<file path="src/rtl/ssp_uart_host_bridge_pkg.sv">
// Shared types for the ssp_uart host bridge.
// Request bundle and FSM state encoding.
package ssp_host_pkg;

  localparam int SSP_ADDR_W = 3;
  localparam int SSP_DATA_W = 12;
  localparam logic [SSP_ADDR_W-1:0] UCR_ADDR = 3'h0;

  typedef enum logic [1:0] {
    IDLE,
    FRAME,
    GAP
  } ssp_host_state_e;

  typedef struct packed {
    logic [SSP_ADDR_W-1:0] addr;
    logic                  wnr;
    logic [SSP_DATA_W-1:0] wdata;
  } ssp_host_req_t;

endpackage

</file>
<file path="src/rtl/ssp_uart_host_bridge_if.sv">
// Host request/response port plus SSP slave pins.
// master = upstream host side, slave = bridge side.
interface ssp_uart_host_bridge_if;
  import ssp_host_pkg::*;

  logic                  req_valid;
  logic                  req_ready;
  logic [SSP_ADDR_W-1:0] req_addr;
  logic                  req_wnr;
  logic [SSP_DATA_W-1:0] req_wdata;
  logic                  rsp_valid;
  logic                  rsp_ready;
  logic [SSP_ADDR_W-1:0] rsp_addr;
  logic [SSP_DATA_W-1:0] rsp_rdata;

  logic                  SSP_SSEL;
  logic [SSP_ADDR_W-1:0] SSP_RA;
  logic                  SSP_WnR;
  logic [SSP_DATA_W-1:0] SSP_DI;
  logic                  SSP_EOC;
  logic [SSP_DATA_W-1:0] SSP_DO;

  modport master (
    output req_valid, req_addr, req_wnr, req_wdata, rsp_ready,
    output SSP_DO,
    input  req_ready, rsp_valid, rsp_addr, rsp_rdata,
    input  SSP_SSEL, SSP_RA, SSP_WnR, SSP_DI, SSP_EOC
  );

  modport slave (
    input  req_valid, req_addr, req_wnr, req_wdata, rsp_ready,
    input  SSP_DO,
    output req_ready, rsp_valid, rsp_addr, rsp_rdata,
    output SSP_SSEL, SSP_RA, SSP_WnR, SSP_DI, SSP_EOC
  );

endinterface

</file>
<file path="src/rtl/ssp_uart_host_bridge_fifo.sv">
// Request FIFO for the ssp_uart host bridge.
// Power-of-2 depth, pointers wrap naturally.
module ssp_host_req_fifo
  import ssp_host_pkg::*;
#(
  parameter int DEPTH = 4,
  localparam int AW = $clog2(DEPTH)
) (
  input  logic          clk,
  input  logic          rst_n,
  input  logic          i_push,
  input  ssp_host_req_t i_data,
  input  logic          i_pop,
  output ssp_host_req_t o_data,
  output logic          o_full,
  output logic          o_empty,
  output logic [AW:0]   o_count
);

  ssp_host_req_t r_mem [DEPTH];
  logic [AW-1:0] r_wp;
  logic [AW-1:0] r_rp;
  logic [AW:0]   r_cnt;
  logic          r_full;
  logic [AW:0]   w_cnt_nxt;

  assign w_cnt_nxt = r_cnt + (AW+1)'(i_push)
                   - (AW+1)'(i_pop);

  always_ff @(posedge clk) begin
    if (i_push) r_mem[r_wp] <= i_data;
  end

  always_ff @(posedge clk or negedge rst_n) begin
    if (!rst_n) begin
      r_wp   <= '0;
      r_rp   <= '0;
      r_cnt  <= '0;
      r_full <= 1'b0;
    end else begin
      if (i_push) r_wp <= r_wp + 1'b1;
      if (i_pop)  r_rp <= r_rp + 1'b1;
      r_cnt  <= w_cnt_nxt;
      r_full <= (w_cnt_nxt == (AW+1)'(DEPTH));
    end
  end

  assign o_data  = r_mem[r_rp];
  assign o_full  = r_full;
  assign o_empty = (r_cnt == '0);
  assign o_count = r_cnt;

endmodule

</file>
<file path="src/rtl/ssp_uart_host_bridge.sv">
// Host-to-SSP master for ssp_uart: queues register
// requests and serialises each into one SSP frame.
module ssp_uart_host_bridge
  import ssp_host_pkg::*;
#(
  parameter int FIFO_DEPTH   = 4,
  parameter int FRAME_CYCLES = 16,
  parameter int GAP_CYCLES   = 2
) (
  input  logic Clk,
  input  logic Rst,
  ssp_uart_host_bridge_if.slave bus,
  output logic busy
);

  localparam int AW = $clog2(FIFO_DEPTH);
  localparam int CW = $clog2(FRAME_CYCLES);
  localparam int GW = $clog2(GAP_CYCLES) + 1;
  localparam logic [CW-1:0] LAST = CW'(FRAME_CYCLES - 1);
  localparam logic [CW-1:0] PRE  = CW'(FRAME_CYCLES - 2);
  localparam logic [GW-1:0] GLAST = GW'(GAP_CYCLES - 1);

  ssp_host_state_e       r_state;
  logic [CW-1:0]         r_cnt;
  logic [GW-1:0]         r_gcnt;
  logic                  r_rdy;
  logic                  r_ssel;
  logic                  r_eoc;
  logic [SSP_ADDR_W-1:0] r_ra;
  logic                  r_wnr;
  logic [SSP_DATA_W-1:0] r_di;
  logic                  r_rsp_valid;
  logic [SSP_ADDR_W-1:0] r_rsp_addr;
  logic [SSP_DATA_W-1:0] r_rsp_rdata;

  ssp_host_req_t w_req;
  ssp_host_req_t w_head;
  logic          w_push;
  logic          w_pop;
  logic          w_full;
  logic          w_empty;
  logic [AW:0]   w_count;

  assign w_req = '{addr:  bus.req_addr,
                   wnr:   bus.req_wnr,
                   wdata: bus.req_wdata};

  assign bus.req_ready = r_rdy & ~w_full;
  assign w_push = bus.req_valid & bus.req_ready;
  // A pending response blocks every new frame, reads and writes alike.
  assign w_pop  = (r_state == IDLE) & ~w_empty & ~r_rsp_valid;

  ssp_host_req_fifo #(
    .DEPTH (FIFO_DEPTH)
  ) u_fifo (
    .clk     (Clk),
    .rst_n   (Rst),
    .i_push  (w_push),
    .i_data  (w_req),
    .i_pop   (w_pop),
    .o_data  (w_head),
    .o_full  (w_full),
    .o_empty (w_empty),
    .o_count (w_count)
  );

  always_ff @(posedge Clk or negedge Rst) begin
    if (!Rst) begin
      r_state     <= IDLE;
      r_cnt       <= '0;
      r_gcnt      <= '0;
      r_rdy       <= 1'b0;
      r_ssel      <= 1'b0;
      r_eoc       <= 1'b0;
      r_ra        <= '0;
      r_wnr       <= 1'b0;
      r_di        <= '0;
      r_rsp_valid <= 1'b0;
      r_rsp_addr  <= '0;
      r_rsp_rdata <= '0;
    end else begin
      r_rdy <= 1'b1;
      if (r_rsp_valid && bus.rsp_ready) r_rsp_valid <= 1'b0;
      unique case (r_state)
        IDLE: begin
          if (w_pop) begin
            r_state <= FRAME;
            r_cnt   <= '0;
            r_ssel  <= 1'b1;
            r_ra    <= w_head.addr;
            r_wnr   <= w_head.wnr;
            r_di    <= w_head.wnr ? w_head.wdata : '0;
          end
        end
        FRAME: begin
          r_cnt <= r_cnt + 1'b1;
          // EOC is registered, so it is set one cycle ahead.
          r_eoc <= (r_cnt == PRE);
          if (r_cnt == LAST) begin
            r_state <= GAP;
            r_gcnt  <= '0;
            r_ssel  <= 1'b0;
            r_eoc   <= 1'b0;
            r_ra    <= '0;
            r_wnr   <= 1'b0;
            r_di    <= '0;
            if (!r_wnr) begin
              r_rsp_valid <= 1'b1;
              r_rsp_addr  <= r_ra;
              r_rsp_rdata <= bus.SSP_DO;
            end
          end
        end
        GAP: begin
          r_gcnt <= r_gcnt + 1'b1;
          if (r_gcnt == GLAST) r_state <= IDLE;
        end
        default: r_state <= IDLE;
      endcase
    end
  end

  assign bus.SSP_SSEL  = r_ssel;
  assign bus.SSP_EOC   = r_eoc;
  assign bus.SSP_RA    = r_ra;
  assign bus.SSP_WnR   = r_wnr;
  assign bus.SSP_DI    = r_di;
  assign bus.rsp_valid = r_rsp_valid;
  assign bus.rsp_addr  = r_rsp_addr;
  assign bus.rsp_rdata = r_rsp_rdata;

  assign busy = (r_state != IDLE) | (w_count != '0)
              | r_rsp_valid;

endmodule

</file>
<file path="src/flat_wrapper.sv">
// flat-port wrapper written by rule: the top's interface ports become plain ports
module ssp_uart_host_bridge_flat import ssp_host_pkg::*;
#(
  parameter int FIFO_DEPTH   = 4,
  parameter int FRAME_CYCLES = 16,
  parameter int GAP_CYCLES   = 2
)
  (Clk, Rst, busy, bus_req_valid, bus_req_addr, bus_req_wnr, bus_req_wdata, bus_rsp_ready, bus_SSP_DO, bus_req_ready, bus_rsp_valid, bus_rsp_addr, bus_rsp_rdata, bus_SSP_SSEL, bus_SSP_RA, bus_SSP_WnR, bus_SSP_DI, bus_SSP_EOC);
  ssp_uart_host_bridge_if bus_i ();
  input  logic Clk;
  input  logic Rst;
  output logic busy;
  input wire logic [$bits(bus_i.req_valid)-1:0] bus_req_valid;
  input wire logic [$bits(bus_i.req_addr)-1:0] bus_req_addr;
  input wire logic [$bits(bus_i.req_wnr)-1:0] bus_req_wnr;
  input wire logic [$bits(bus_i.req_wdata)-1:0] bus_req_wdata;
  input wire logic [$bits(bus_i.rsp_ready)-1:0] bus_rsp_ready;
  input wire logic [$bits(bus_i.SSP_DO)-1:0] bus_SSP_DO;
  output wire logic [$bits(bus_i.req_ready)-1:0] bus_req_ready;
  output wire logic [$bits(bus_i.rsp_valid)-1:0] bus_rsp_valid;
  output wire logic [$bits(bus_i.rsp_addr)-1:0] bus_rsp_addr;
  output wire logic [$bits(bus_i.rsp_rdata)-1:0] bus_rsp_rdata;
  output wire logic [$bits(bus_i.SSP_SSEL)-1:0] bus_SSP_SSEL;
  output wire logic [$bits(bus_i.SSP_RA)-1:0] bus_SSP_RA;
  output wire logic [$bits(bus_i.SSP_WnR)-1:0] bus_SSP_WnR;
  output wire logic [$bits(bus_i.SSP_DI)-1:0] bus_SSP_DI;
  output wire logic [$bits(bus_i.SSP_EOC)-1:0] bus_SSP_EOC;
  assign bus_i.req_valid = bus_req_valid;
  assign bus_i.req_addr = bus_req_addr;
  assign bus_i.req_wnr = bus_req_wnr;
  assign bus_i.req_wdata = bus_req_wdata;
  assign bus_i.rsp_ready = bus_rsp_ready;
  assign bus_i.SSP_DO = bus_SSP_DO;
  assign bus_req_ready = bus_i.req_ready;
  assign bus_rsp_valid = bus_i.rsp_valid;
  assign bus_rsp_addr = bus_i.rsp_addr;
  assign bus_rsp_rdata = bus_i.rsp_rdata;
  assign bus_SSP_SSEL = bus_i.SSP_SSEL;
  assign bus_SSP_RA = bus_i.SSP_RA;
  assign bus_SSP_WnR = bus_i.SSP_WnR;
  assign bus_SSP_DI = bus_i.SSP_DI;
  assign bus_SSP_EOC = bus_i.SSP_EOC;
  ssp_uart_host_bridge #(.FIFO_DEPTH(FIFO_DEPTH), .FRAME_CYCLES(FRAME_CYCLES), .GAP_CYCLES(GAP_CYCLES)) u_core (.Clk(Clk), .Rst(Rst), .bus(bus_i), .busy(busy));
endmodule
</file>
<file path="config.mk">
export PLATFORM = asap7
export DESIGN_NAME = ssp_uart_host_bridge_flat
export DESIGN_NICKNAME = d
export VERILOG_FILES = /design/src/rtl/ssp_uart_host_bridge_pkg.sv /design/src/rtl/ssp_uart_host_bridge_if.sv /design/src/rtl/ssp_uart_host_bridge_fifo.sv /design/src/rtl/ssp_uart_host_bridge.sv /design/src/flat_wrapper.sv
export SDC_FILE = /design/constraint.sdc
export NUM_CORES = 1
export LEC_CHECK = 0
export BUFFER_PORTS_ARGS = -buffer_cell BUFx2_ASAP7_75t_R
export CAP_MARGIN = 20
export CORE_MARGIN = 1.5
export CORE_UTILIZATION = 45
export CORNER = WC
export CTS_CLUSTER_DIAMETER = 10
export DETAILED_ROUTE_END_ITERATION = 8
export PLACE_DENSITY = 0.72
export SLEW_MARGIN = 30
export SYNTH_ARGS = -nofsm -noshare
export SYNTH_HDL_FRONTEND = slang
export SYNTH_HIERARCHICAL = 1
export SYNTH_MINIMUM_KEEP_SIZE = 0
export SYNTH_SLANG_ARGS = --single-unit
</file>
<file path="constraint.sdc">
# times in ps, capacitances in fF
create_clock -name Clk -period 670 [get_ports Clk]
set_clock_uncertainty 10 [all_clocks]
set_input_delay 33.5 -clock Clk [delete_from_list [all_inputs] [get_ports Clk]]
set_output_delay 33.5 -clock Clk [all_outputs]
set_load 1 [all_outputs]
</file>
## After elaboration in Yosys (flattened, before gate mapping)

Memories as Yosys holds them, arrays and structs flattened.
Index checks and enable logic that the tools add are counted.

| storage, ports and cells | value |
|---|---|
| bits in registers | 51 |
| RAM bits | 64 |
| bits of input ports | 32 |
| memories kept | 1 |

| cells by class | value |
|---|---|
| add/subtract/negate cells | 6 |
| equal/unequal tests | 9 |
| mux-type cells | 27 |
| bitwise gates (word level) | 10 |
| reduce and logical (&&, ||, !) cells | 12 |

Memories:

| memory | depth | bits a word | read ports | clocked after memory_dff | write ports | RTL line | RTL |
|---|---|---|---|---|---|---|---|
| u_core.u_fifo.r_mem | 4 | 16 | 1 | 0 | 1 | ssp_uart_host_bridge_fifo.sv:20 | `ssp_host_req_t r_mem [DEPTH];` |

Operators by type and width:

| operator | count |
|---|---|
| two-way mux 12 bit | 3 |
| one-hot mux 12 bit (2 select lines) | 1 |
| two-way mux 1 bit | 10 |
| AND reduction 3 bit | 3 |
| equality test 4 bit, second input constant | 2 |
| two-way mux 2 bit | 4 |
| one-hot mux 4 bit (2 select lines) | 1 |
| adder 2 x 1 -> 2 bit, second input constant | 3 |
| two-way mux 3 bit | 2 |
| one-hot mux 2 bit (3 select lines) | 1 |
| one-hot mux 3 bit (2 select lines) | 1 |
| nonzero test 2 bit | 3 |
| adder 4 x 1 -> 4 bit, second input constant | 1 |
| bitwise AND 1 bit | 4 |
| equality test 2 x 1 -> 1 bit, second input constant | 2 |
| two-way mux 4 bit | 1 |
| inequality test 2 x 1 -> 1 bit, second input constant | 2 |
| inverter 1 bit | 4 |
| one-hot mux 1 bit (2 select lines) | 2 |
| one-hot mux 2 bit (2 select lines) | 1 |
| AND reduction 2 bit | 2 |
| adder 3 x 1 -> 3 bit | 1 |
| equality test 3 bit, second input constant | 1 |
| logical NOT 3 bit | 1 |
| 7 further kinds | 8 |

## Depth between registers and ports, before layout

Gate-level depths: netlist of the first run.

| logic depth | value |
|---|---|
| depth after elaboration | 6 |
| mapped depth | 10 |
| gate-level depth less buffers | 9 |

## Hierarchy

Netlist of the first run, hierarchy kept.

By module, submodules not included:

| module | instances | cells each | area each (um2) | seq. area each (um2) |
|---|---|---|---|---|
| ssp_host_req_fifo | 1 | 388 | 49.412 | 21.695 |
| ssp_uart_host_bridge | 1 | 199 | 29.189 | 16.300 |

## Worst setup path before layout of the first run

No wires, ideal clock.

| timing path | value |
|---|---|
| path type | flip-flop to flip-flop |
| start | reg u_core.r_state[1] |
| end | reg u_core.u_fifo.r_full (netlist: u_core/u_fifo/o_full) |
| library setup time | 35.9 ps |
| arrival | 481.7 ps |
| path slack | 142.4 ps |
| stages on the path, launching flop included | 10 |
| buffers on the path | 2 |
| clock period less this slack | 527.6 ps |
| path through | DFFASRHQNx1 BUFx2 AND3x1 NAND2x2 INVx2 BUFx3 XNOR2x2 AND2x2 FAx1 AND3x1 |

| between the ends | value |
|---|---|
| word-level cells in the longest chain between the ends | 5 |

Ends and longest elaborated chain:

| what | RTL line | RTL |
|---|---|---|
| from (decl) | ssp_uart_host_bridge.sv:23 | `ssp_host_state_e r_state;` |
| from (signal assigned) | ssp_uart_host_bridge.sv:69 | `r_state <= IDLE;` |
| from (signal assigned) | ssp_uart_host_bridge.sv:87 | `r_state <= FRAME;` |
| from (signal assigned) | ssp_uart_host_bridge.sv:100 | `r_state <= GAP;` |
| logical NOT 2 bit | ssp_uart_host_bridge.sv:51 | `assign w_pop = (r_state == IDLE) & ~w_empty & ~r_rsp_valid;` |
| bitwise AND 1 bit (2 in series) | ssp_uart_host_bridge.sv:51 |  |
| named net u_core.w_pop | ssp_uart_host_bridge.sv:39 | `logic w_pop;` |
| subtractor 3 x 1 -> 3 bit | ssp_uart_host_bridge_fifo.sv:28 | `- (AW+1)'(i_pop);` |
| equality test 3 bit | ssp_uart_host_bridge_fifo.sv:44 | `r_full <= (w_cnt_nxt == (AW+1)'(DEPTH));` |
| to (signal assigned) | ssp_uart_host_bridge_fifo.sv:44 |  |
| to (decl) | ssp_uart_host_bridge_fifo.sv:24 | `logic r_full;` |

The timed path passes the listed nets, and every way through them passes these cells.
A chain may end at the register's enable or synchronous reset.

## Final worst setup path of the first run

| timing path | value |
|---|---|
| start | reg u_core.r_state[1] |
| end | reg u_core.u_fifo.r_full (netlist: u_core/u_fifo/o_full) |

| between the ends | value |
|---|---|
| word-level cells in the longest chain between the ends | 5 |

Ends and longest elaborated chain:

| what | RTL line |
|---|---|
| logical NOT 2 bit | ssp_uart_host_bridge.sv:51 |
| bitwise AND 1 bit (2 in series) | ssp_uart_host_bridge.sv:51 |
| subtractor 3 x 1 -> 3 bit | ssp_uart_host_bridge_fifo.sv:28 |
| equality test 3 bit | ssp_uart_host_bridge_fifo.sv:44 |

No other way between the ends.

==> results.json, run 1 <==
{
  "status": "complete, no violations",
  "gp_congestion": 0.536,
  "ys_async_sr_fraction_pct": 44.3,
  "clockBufferDepth": 2,
  "synth_common_cells": "INVx1 (92), DFFHQNx1 (64), OA21x2 (64), DFFASRHQNx1 (51), NAND2x1 (51)",
  "synth_xor_area_share_pct": 1.43,
  "cts_tree": "built",
  "syn_inst": 587,
  "yosysSeqAreaShare_pct": 48.3,
  "post-route-period-util_pct": 85.5,
  "drive_gt1_share_pct": 42.5,
  "dieHeight_um": 16.2,
  "cts_buffers": 17,
  "fmax_ghz": 1.75,
  "drtAntennaViolNets": 0,
  "power_leakage_nw": 1030,
  "critical_path_class": "flop to flop",
  "start_util_pct": 46.0,
  "cp_cell_sequence": "AND3x1 > NAND2x2 > INVx2 > XNOR2x2 > AND2x2 > FAx1 > AND3x1",
  "placementRows": 48,
  "finalHoldViolations": 0,
  "grt_pass1_vias": 5541,
  "grt_pass1_wl_mm": 2.67,
  "drt_iter0_markers": 75,
  "slowest_delay_ps": 123,
  "cpMostUsedCell": "AND3x1",
  "holdPathStages": 6,
  "use_m3_pct": 16.4,
  "cp.arrival_ps": 649,
  "core_um2": 171,
  "ir_drop_mv": 2.34,
  "synth_area_leaders": "DFFASRHQNx1 (25%), DFFHQNx1 (24%), OA21x2 (8.3%), NAND2x1 (5.7%), INVx1 (5.1%)",
  "yosys.area_share.simple_pct": 17.8,
  "gr-usage-m2_pct": 17.2,
  "clk_latency_ps": 122,
  "yosysTopAreaCell": "DFFASRHQNx1",
  "grt_max_degree": 44,
  "synth_fa_ha_area_share_pct": 0.260,
  "dr.pass1.iters": 4,
  "cts.clk_slew.worst_paths_ps": 21,
  "synth.most_common_cell": "INVx1",
  "gr-usage-m4_pct": 2.13,
  "wire_per_inst_um": 1.83,
  "post-route-min-period_ps": 573,
  "cpMaxStageDelayCell": "DFFASRHQNx1",
  "setup_tns_ps": 0,
  "synth_cell_types": 33,
  "multi_input_area_um2": 31.3,
  "wirelength_mm": 1.64,
  "rsz0062_at_grt": "false",
  "remaining_drc_errors": 0,
  "power-per-cell-area_mw_per_mm2": 9260,
  "dpl_worst_slack_ps": 109,
  "numPortBuffers": 67,
  "syn_to_final_growth_pct": 24.1,
  "ys.flop_type": "DFFHQNx1",
  "critPathMaxFanout": 21,
  "nFillCells": 857,
  "ios": 68,
  "hold_class": "input pin to flop",
  "setup_viol": 0,
  "grt-busiest-layer": "M2",
  "n_antenna_cell": 0,
  "layout.nets": 818,
  "grt_usage_pct": 7.81,
  "max_slew_margin_pct": 33.4,
  "synth_compound_area_share_pct": 20.3,
  "netlist.area_leader.share_pct": 24.6,
  "drv_cap": 0,
  "die_x_um": 16.2,
  "drv_slew": 0,
  "place_hpwl_mm": 1.07,
  "die_area_um2": 263,
  "critPathCaptureType": "flop",
  "worst_r2r_path_depth": 7,
  "synth_area_um2": 78.6,
  "via_per_inst": 6.38,
  "ctsResizeCount": 0,
  "cts-root-buf": "BUFx4",
  "required_ps": 747,
  "overflow": 0,
  "finalWorstSetupSlack_ps": 97.3,
  "worst_pin_slew_ps": 213,
  "yosysWarnings": 34,
  "h-tree-depth": 4,
  "synth-seq-cells": 115,
  "startpoint_type": "flop",
  "cts_setup_buffers": 0,
  "seqCellArea_um2": 38.0,
  "cts_sinks": 115,
  "vias": 5700,
  "synth_comb_area_leader": "compound AO/OA/AOI/OAI gates",
  "syn_area_per_cell_um2": 0.134
}
metrics by stage:
stage | instance area, µm² | power, mW | utilization (%) | instances | hold slack (ps)
floorplan | 80.8 | 0.661 | - | 637 | -4.75
global placement | 84.6 | 0.690 | 49.5 | 756 | 43.4
detailed placement | 84.8 | 0.699 | 49.6 | 758 | 43.7
CTS | 97.6 | 0.905 | 57.1 | 894 | 5.44
global route | 97.6 | 0.939 | 57.1 | 894 | 5.06
finish | 97.6 | 0.904 | 57.1 | 894 | 11.0
final timing paths:
check / start / endpoint / slack, ps
max: u_core/r_state[1] / u_core/u_fifo/o_full / 97
min: bus_rsp_ready / u_core/bus.rsp_valid / 11
max reg2reg: u_core/r_state[1] / u_core/u_fifo/o_full / 97
min reg2reg: u_core/u_fifo/r_mem[2][0] / u_core/u_fifo/r_mem[2][0] / 72
max in group asynchronous: Rst / u_core/bus.SSP_DI[5] / 576
min in group asynchronous: Rst / u_core/bus.rsp_valid / 16
registers in the layout (all words and copies together), names as in the netlist, 2 cells and up:
signal,count
u_core/bus.SSP_DI,12
u_core/bus.SSP_RA,3
u_core/bus.rsp_addr,3
u_core/bus.rsp_rdata,12
u_core/r_cnt,4
u_core/r_gcnt,2
u_core/r_state,2
u_core/u_fifo/o_count,3
u_core/u_fifo/r_mem,64
u_core/u_fifo/r_rp,2
u_core/u_fifo/r_wp,2
worst max-delay path: cells and delay by family (launching register included):
family / cells / cell delay, ps
flops: 1 / 123
simple gates: 4 / 191
buf+inv: 1 / 58
fa+ha+maj: 1 / 78
xor+xnor: 1 / 74
placed cells by master (no fill, tap or decap), drive strengths merged, types with 18 or more instances in the layout:
cell type / netlist / layout
NAND2: 53 / 53
OR3: 19 / 19
DFFHQN: 64 / 64
NOR2: 20 / 20
OA21: 64 / 64
OR4: 20 / 20
DFFASRHQN: 51 / 51
AND4: 18 / 18
TIEHI: 2 / 52
AO21: 53 / 53
INV: 104 / 111
BUF: 52 / 206
per-layer routing:
metal,routed length (µm),part of all wire [%],vias up
M7,0,0,-
M4,140,8.6,44
M6,0,0,0
M2,623,38,3087
M5,34,2.1,0
M1,-,-,2269
M3,836,51,300
layout make-up:
| type | count | share of cell area [%] |
|---|---|---|
| Tap cell | 96 | 2.87 |
| Inverter | 104 | 4.84 |
| Timing Repair Buffer | 181 | 13.6 |
| Multi-Input combinational cell | 314 | 32.1 |
| Sequential cell | 115 | 38.9 |
| Clock buffer | 25 | 4.78 |
| Tie cell | 52 | 2.33 |
| Clock inverter | 7 | 0.553 |
kinds of logic after synthesis:
logic type	Yosys count
and+or+nand+nor	149
DFF	115
xor gates and xnor gates	7
buffers and inverters	156
other	2
adders and majority gates	1
AOI/OAI and AO/OA	157
power by group:
part,leakage [nW],total [mW],internal (mW),switching [mW]
registers,312,0.338,0.286,0.0522
clock network,102,0.179,0.114,0.0654
logic,621,0.386,0.210,0.176
repair_timing:
action	in CTS	in global routing
setup endpoints to repair	0	0
endpoints found under the hold margin	103	0
hold buffers	104	0
No activity file was read; power rests on OpenSTA's default activity.
==> run 2: changes to the inputs <==
Settings changed: CORE_UTILIZATION 45 to 59, PLACE_DENSITY 0.72 to 0.88.
==> run 2 against run 1 <==
  * Wire length grew 4.4%
  * Setup slack gained 6.7 ps
  * Final cell count is 0.89% lower
  * Highest routed layer unchanged
==> results.json, run 2 (synthesis results as in run 1) <==
{
  "rr_endpoint": "u_core/u_fifo/o_full",
  "cts_buffers": 17,
  "drtAntennaViolNets": 0,
  "cp-startpoint": "u_core/r_state[1]",
  "mostFrequentLayoutCells": "BUFx2 (183), INVx1 (92), OA21x2 (64), DFFHQNx1 (64), TIEHIx1 (52)",
  "dieHeight_um": 14.5,
  "nFillCells": 570,
  "clockBufferDepth": 2,
  "rrSetupSlack_ps": 104,
  "place_hpwl_mm": 1.05,
  "power_leakage_nw": 1050,
  "largest_reg_flops": 64,
  "wire_per_inst_um": 1.93,
  "critPathMaxFanout": 21,
  "drv_slew": 0,
  "ctsResizeCount": 0,
  "cts_sinks": 115,
  "critPathCaptureType": "flop",
  "layout.nets": 822,
  "wirelength_mm": 1.71,
  "grt_usage_pct": 10.1,
  "worst_r2r_path_depth": 7,
  "vias": 5940,
  "ios": 68,
  "cts-root-buf": "BUFx4",
  "dr.pass1.iters": 4,
  "multi_input_area_um2": 31.3,
  "clk_latency_ps": 122,
  "n_antenna_cell": 0,
  "grt_pass1_vias": 5766,
  "worst_pin_slew_ps": 215,
  "rsz0062_at_grt": "false",
  "cts.clk_slew.worst_paths_ps": 20,
  "die_x_um": 14.5,
  "grt_max_degree": 43,
  "hold_class": "input pin to async pin",
  "drive_gt1_share_pct": 42.8,
  "setup_tns_ps": 0,
  "gp_congestion": 0.546,
  "numPortBuffers": 67,
  "core_um2": 130,
  "power-per-cell-area_mw_per_mm2": 9440,
  "finalHoldViolations": 0,
  "drv_cap": 0,
  "utilization_pct": 75.1,
  "critical_path_class": "flop to flop",
  "post-route-period-util_pct": 84.5,
  "max_slew_margin_pct": 32.9,
  "placementRows": 42,
  "die_area_um2": 211,
  "seqCellArea_um2": 38.0,
  "h-tree-depth": 4,
  "remaining_drc_errors": 0,
  "drt_iter0_markers": 108,
  "via_per_inst": 6.70,
  "syn_to_final_growth_pct": 24.7,
  "final_common_cell": "BUFx2",
  "r2r-start": "u_core/r_state[1]",
  "setup_viol": 0,
  "cp.arrival_ps": 643,
  "required_ps": 747,
  "start_util_pct": 60.3,
  "fmax_ghz": 1.77,
  "cts_tree": "built",
  "ir_drop_mv": 3.51,
  "grt_pass1_wl_mm": 2.74,
  "overflow": 0,
  "post-route-min-period_ps": 566,
  "startpoint_type": "flop",
  "max_flop_register": "u_core/u_fifo/r_mem",
  "status": "complete, no violations"
}
## run 2: changes by cell type in the layout (fill, tap and decap cells not counted), sizes merged
cell,before,now
INV,111,108
BUF,206,213
## run 2: worst max path at each step
stage | end | cells after the start
6_report | u_core/u_fifo/o_full | 7
5_1_grt | u_core/u_fifo/o_full | 7
4_1_cts | u_core/u_fifo/o_full | 7
3_5_place_dp | u_core/u_fifo/o_full | 7
3_3_place_gp | u_core/u_fifo/o_full | 7
2_1_floorplan | u_core/u_fifo/o_full | 9
## run 2: stage by stage
stage / instances / hold slack [ps] / area (µm²) / power [mW] / worst slack [ps]
finish: 886 / 7.86 / 98.0 / 0.925 / 104
global placement: 746 / 43.3 / 84.4 / 0.690 / 126
detailed placement: 746 / 43.5 / 84.4 / 0.698 / 115
CTS: 883 / 0.278 / 97.8 / 0.919 / 108
global route: 886 / 9.56 / 98.0 / 0.955 / 87.8
floorplan: 637 / -4.75 / 80.8 / 0.661 / 142
## run 2: layout make-up
type	count	share of cell area, %
inverter	104	4.82
multi-input combinational	314	31.9
clock inverter	4	0.327
sequential	115	38.8
timing repair buffer	185	13.9
tap	84	2.50
tie	52	2.32
clock buffer	28	5.49
## run 2: layer usage
layer  GRT usage, %  vias to the layer above  wire, µm
M6                0                        0         0
M5             2.39                        0        36
M7                0                        -         0
M4             3.61                       49       196
M2             20.4                     3211       566
M1                -                     2277         -
M3             22.2                      403       907
## run 2: repair_timing
action,CTS,global route
setup buffers,0,0
hold buffers,105,1
endpoints found under the hold margin,105,2
## run 2: report_power, final
group | switching, mW | leakage, nW | internal [mW]
Combinational | 0.178 | 625 | 0.211
Sequential | 0.0542 | 312 | 0.286
Clock | 0.0651 | 114 | 0.130
## run 2: worst max-delay path, stage by stage, from the launching register on
cell and delay (ps):
DFFASRHQNx1 126, AND3x1 75, NAND2x2 30, INVx2 60
XNOR2x2 74, AND2x2 34, FAx1 71, AND3x1 51
==> run 3: changes to the inputs <==
Clock period 670 ps to 560 ps, I/O delays scaled along.
==> run 3 against run 2 <==
  * Die area unchanged
  * Worst hold slack got worse by 3.3 ps
  * Sequential power increased by 19%
  * Non-clock buffer count decreased by 13
  * Largest cell class unchanged
  * Wire length decreased by 4.9%
  * First-iteration DRC count increased by 58%
  * Core utilization decreased by 1.2 points
  * Final cell count decreased by 1.5%
  * Design area decreased by 1.6%
==> results.json, run 3 (synthesis results as in run 1) <==
{
  "h-tree-depth": 4,
  "fin_total_pwr_mw": 1.08,
  "drive_gt1_share_pct": 41.8,
  "startpoint_type": "flop",
  "cts_buffers": 17,
  "setup_viol": 0,
  "die_x_um": 14.5,
  "gr-usage-m4_pct": 3.59,
  "slowest_delay_ps": 148,
  "nFillCells": 555,
  "finalHoldViolations": 0,
  "clockBufferDepth": 2,
  "cts.clk_slew.worst_paths_ps": 20,
  "grt_max_degree": 51,
  "power_leakage_nw": 1030,
  "worst_pin_slew_ps": 211,
  "cts_setup_buffers": 0,
  "syn_to_final_growth_pct": 22.7,
  "critical_path_class": "flop to flop",
  "rsz0062_at_grt": "false",
  "dpl_worst_slack_ps": 53.6,
  "gr-usage-m2_pct": 19.7,
  "dieHeight_um": 14.5,
  "cpMaxStageDelayCell": "OR4x2",
  "p_clk_share_pct": 19.4,
  "layout.nets": 809,
  "fmax_ghz": 1.93,
  "rrSetupSlack_ps": 43,
  "n_antenna_cell": 0,
  "cp_cell_sequence": "OR4x1 > OR4x2 > NAND2x1 > OA21x2 > BUFx2",
  "start_util_pct": 60.3,
  "via_per_inst": 6.75,
  "remaining_drc_errors": 0,
  "mostFrequentLayoutCells": "BUFx2 (171), INVx1 (92), OA21x2 (64), DFFHQNx1 (64), TIEHIx1 (52)",
  "cts-root-buf": "BUFx4",
  "drv_cap": 0,
  "p_comb_share_pct": 43.2,
  "numPortBuffers": 67,
  "post-route-min-period_ps": 517,
  "grt_pass1_vias": 5495,
  "max_flop_register": "u_core/u_fifo/r_mem",
  "grt_usage_pct": 9.53,
  "required_ps": 637,
  "worst_r2r_path_depth": 5,
  "drv_slew": 0,
  "gp_congestion": 0.537,
  "wire_per_inst_um": 1.86,
  "core_um2": 130,
  "placementRows": 42,
  "max_slew_margin_pct": 34.0,
  "cp.arrival_ps": 594,
  "rr_endpoint": "u_core/bus.rsp_rdata[5]",
  "p_switching_mw": 0.353,
  "ios": 68,
  "grt-busiest-layer": "M3",
  "cts_sinks": 115,
  "hold_class": "input pin to async pin",
  "status": "complete, no violations",
  "critPathMaxFanout": 31,
  "internal_power_mw": 0.723,
  "use_m3_pct": 20.4,
  "place_hpwl_mm": 1.04,
  "seq_power_share_pct": 37.4,
  "critPathCaptureType": "flop",
  "cts_tree": "built",
  "die_area_um2": 211,
  "p_sw_share_pct": 32.8,
  "post-route-period-util_pct": 92.3,
  "drt_iter0_markers": 171,
  "drtAntennaViolNets": 0,
  "clk_latency_ps": 123,
  "wirelength_mm": 1.62,
  "overflow": 0,
  "final_common_cell": "BUFx2",
  "grt_pass1_wl_mm": 2.59,
  "r2r-start": "u_core/r_cnt[1]",
  "dr.pass1.iters": 4,
  "vias": 5890,
  "finalWorstSetupSlack_ps": 43.0,
  "setup_tns_ps": 0,
  "holdWs_ps": 4.59,
  "largest_reg_flops": 64,
  "power-per-cell-area_mw_per_mm2": 11200,
  "ir_drop_mv": 4.28
}
[run 3: cell types whose count changed in the layout (fill, tap and decap cells not counted), sizes merged]
cell	delta
INV	+3
BUF	-16
[run 3: worst max-delay path by stage]
stage / from / endpoint / slack [ps] / depth (start not counted)
finish: u_core/r_cnt[1] / u_core/bus.rsp_rdata[5] / 43 / 5
global route: u_core/bus.rsp_valid / u_core/u_fifo/o_full / 34 / 7
CTS: u_core/r_cnt[0] / u_core/bus.rsp_rdata[9] / 51 / 5
detailed placement: u_core/u_fifo/o_count[0] / u_core/u_fifo/o_full / 54 / 8
global placement: u_core/u_fifo/o_count[0] / u_core/u_fifo/o_full / 66 / 8
floorplan: u_core/r_state[1] / u_core/u_fifo/o_full / 32 / 9
[run 3: worst max-delay path, delay by kind of cell (launching register included)]
family	cells	cell delay (ps)
flip-flops	1	124
AO/OA/AOI/OAI	1	39
AND/OR/NAND/NOR	3	272
buffers and inverters	1	27
[run 3: through the flow]
step                      cells  util, %  instance area [µm²]
after global placement      749     64.9                 84.7
after global routing        873     73.9                 96.4
final                       873     73.9                 96.4
after detailed placement    749     64.9                 84.7
after CTS                   873     73.9                 96.4
after floorplan             637        -                 80.8
[run 3: layer usage]
| layer | vias up | routed length, µm |
|---|---|---|
| M7 | - | 0 |
| M6 | 0 | 0 |
| M5 | 0 | 40 |
| M4 | 48 | 176 |
| M3 | 380 | 842 |
| M2 | 3211 | 564 |
| M1 | 2251 | - |
[run 3: power by group through the flow]
stage          Combinational [mW]  Clock [mW]  Sequential [mW]
2_1_floorplan               0.393           0            0.398
3_3_place_gp                0.419           0            0.405
3_5_place_dp                0.428           0            0.408
4_1_cts                     0.461       0.210            0.402
5_1_grt                     0.487       0.218            0.408
6_report                    0.466       0.209            0.403
[run 3: layout make-up]
type,instances,area (µm²),share of cell area [%]
Clock buffer,25,4.48,4.64
Clock inverter,7,0.539,0.560
Inverter,104,4.72,4.90
Multi-Input combinational cell,314,31.3,32.5
Sequential cell,115,38.0,39.4
Tap cell,84,2.45,2.54
Tie cell,52,2.27,2.36
Timing Repair Buffer,172,12.7,13.1
[run 3: what timing repair did]
action	in CTS	in global routing
gates resized for setup	0	0
hold buffers	92	0
hold endpoints to repair	105	0
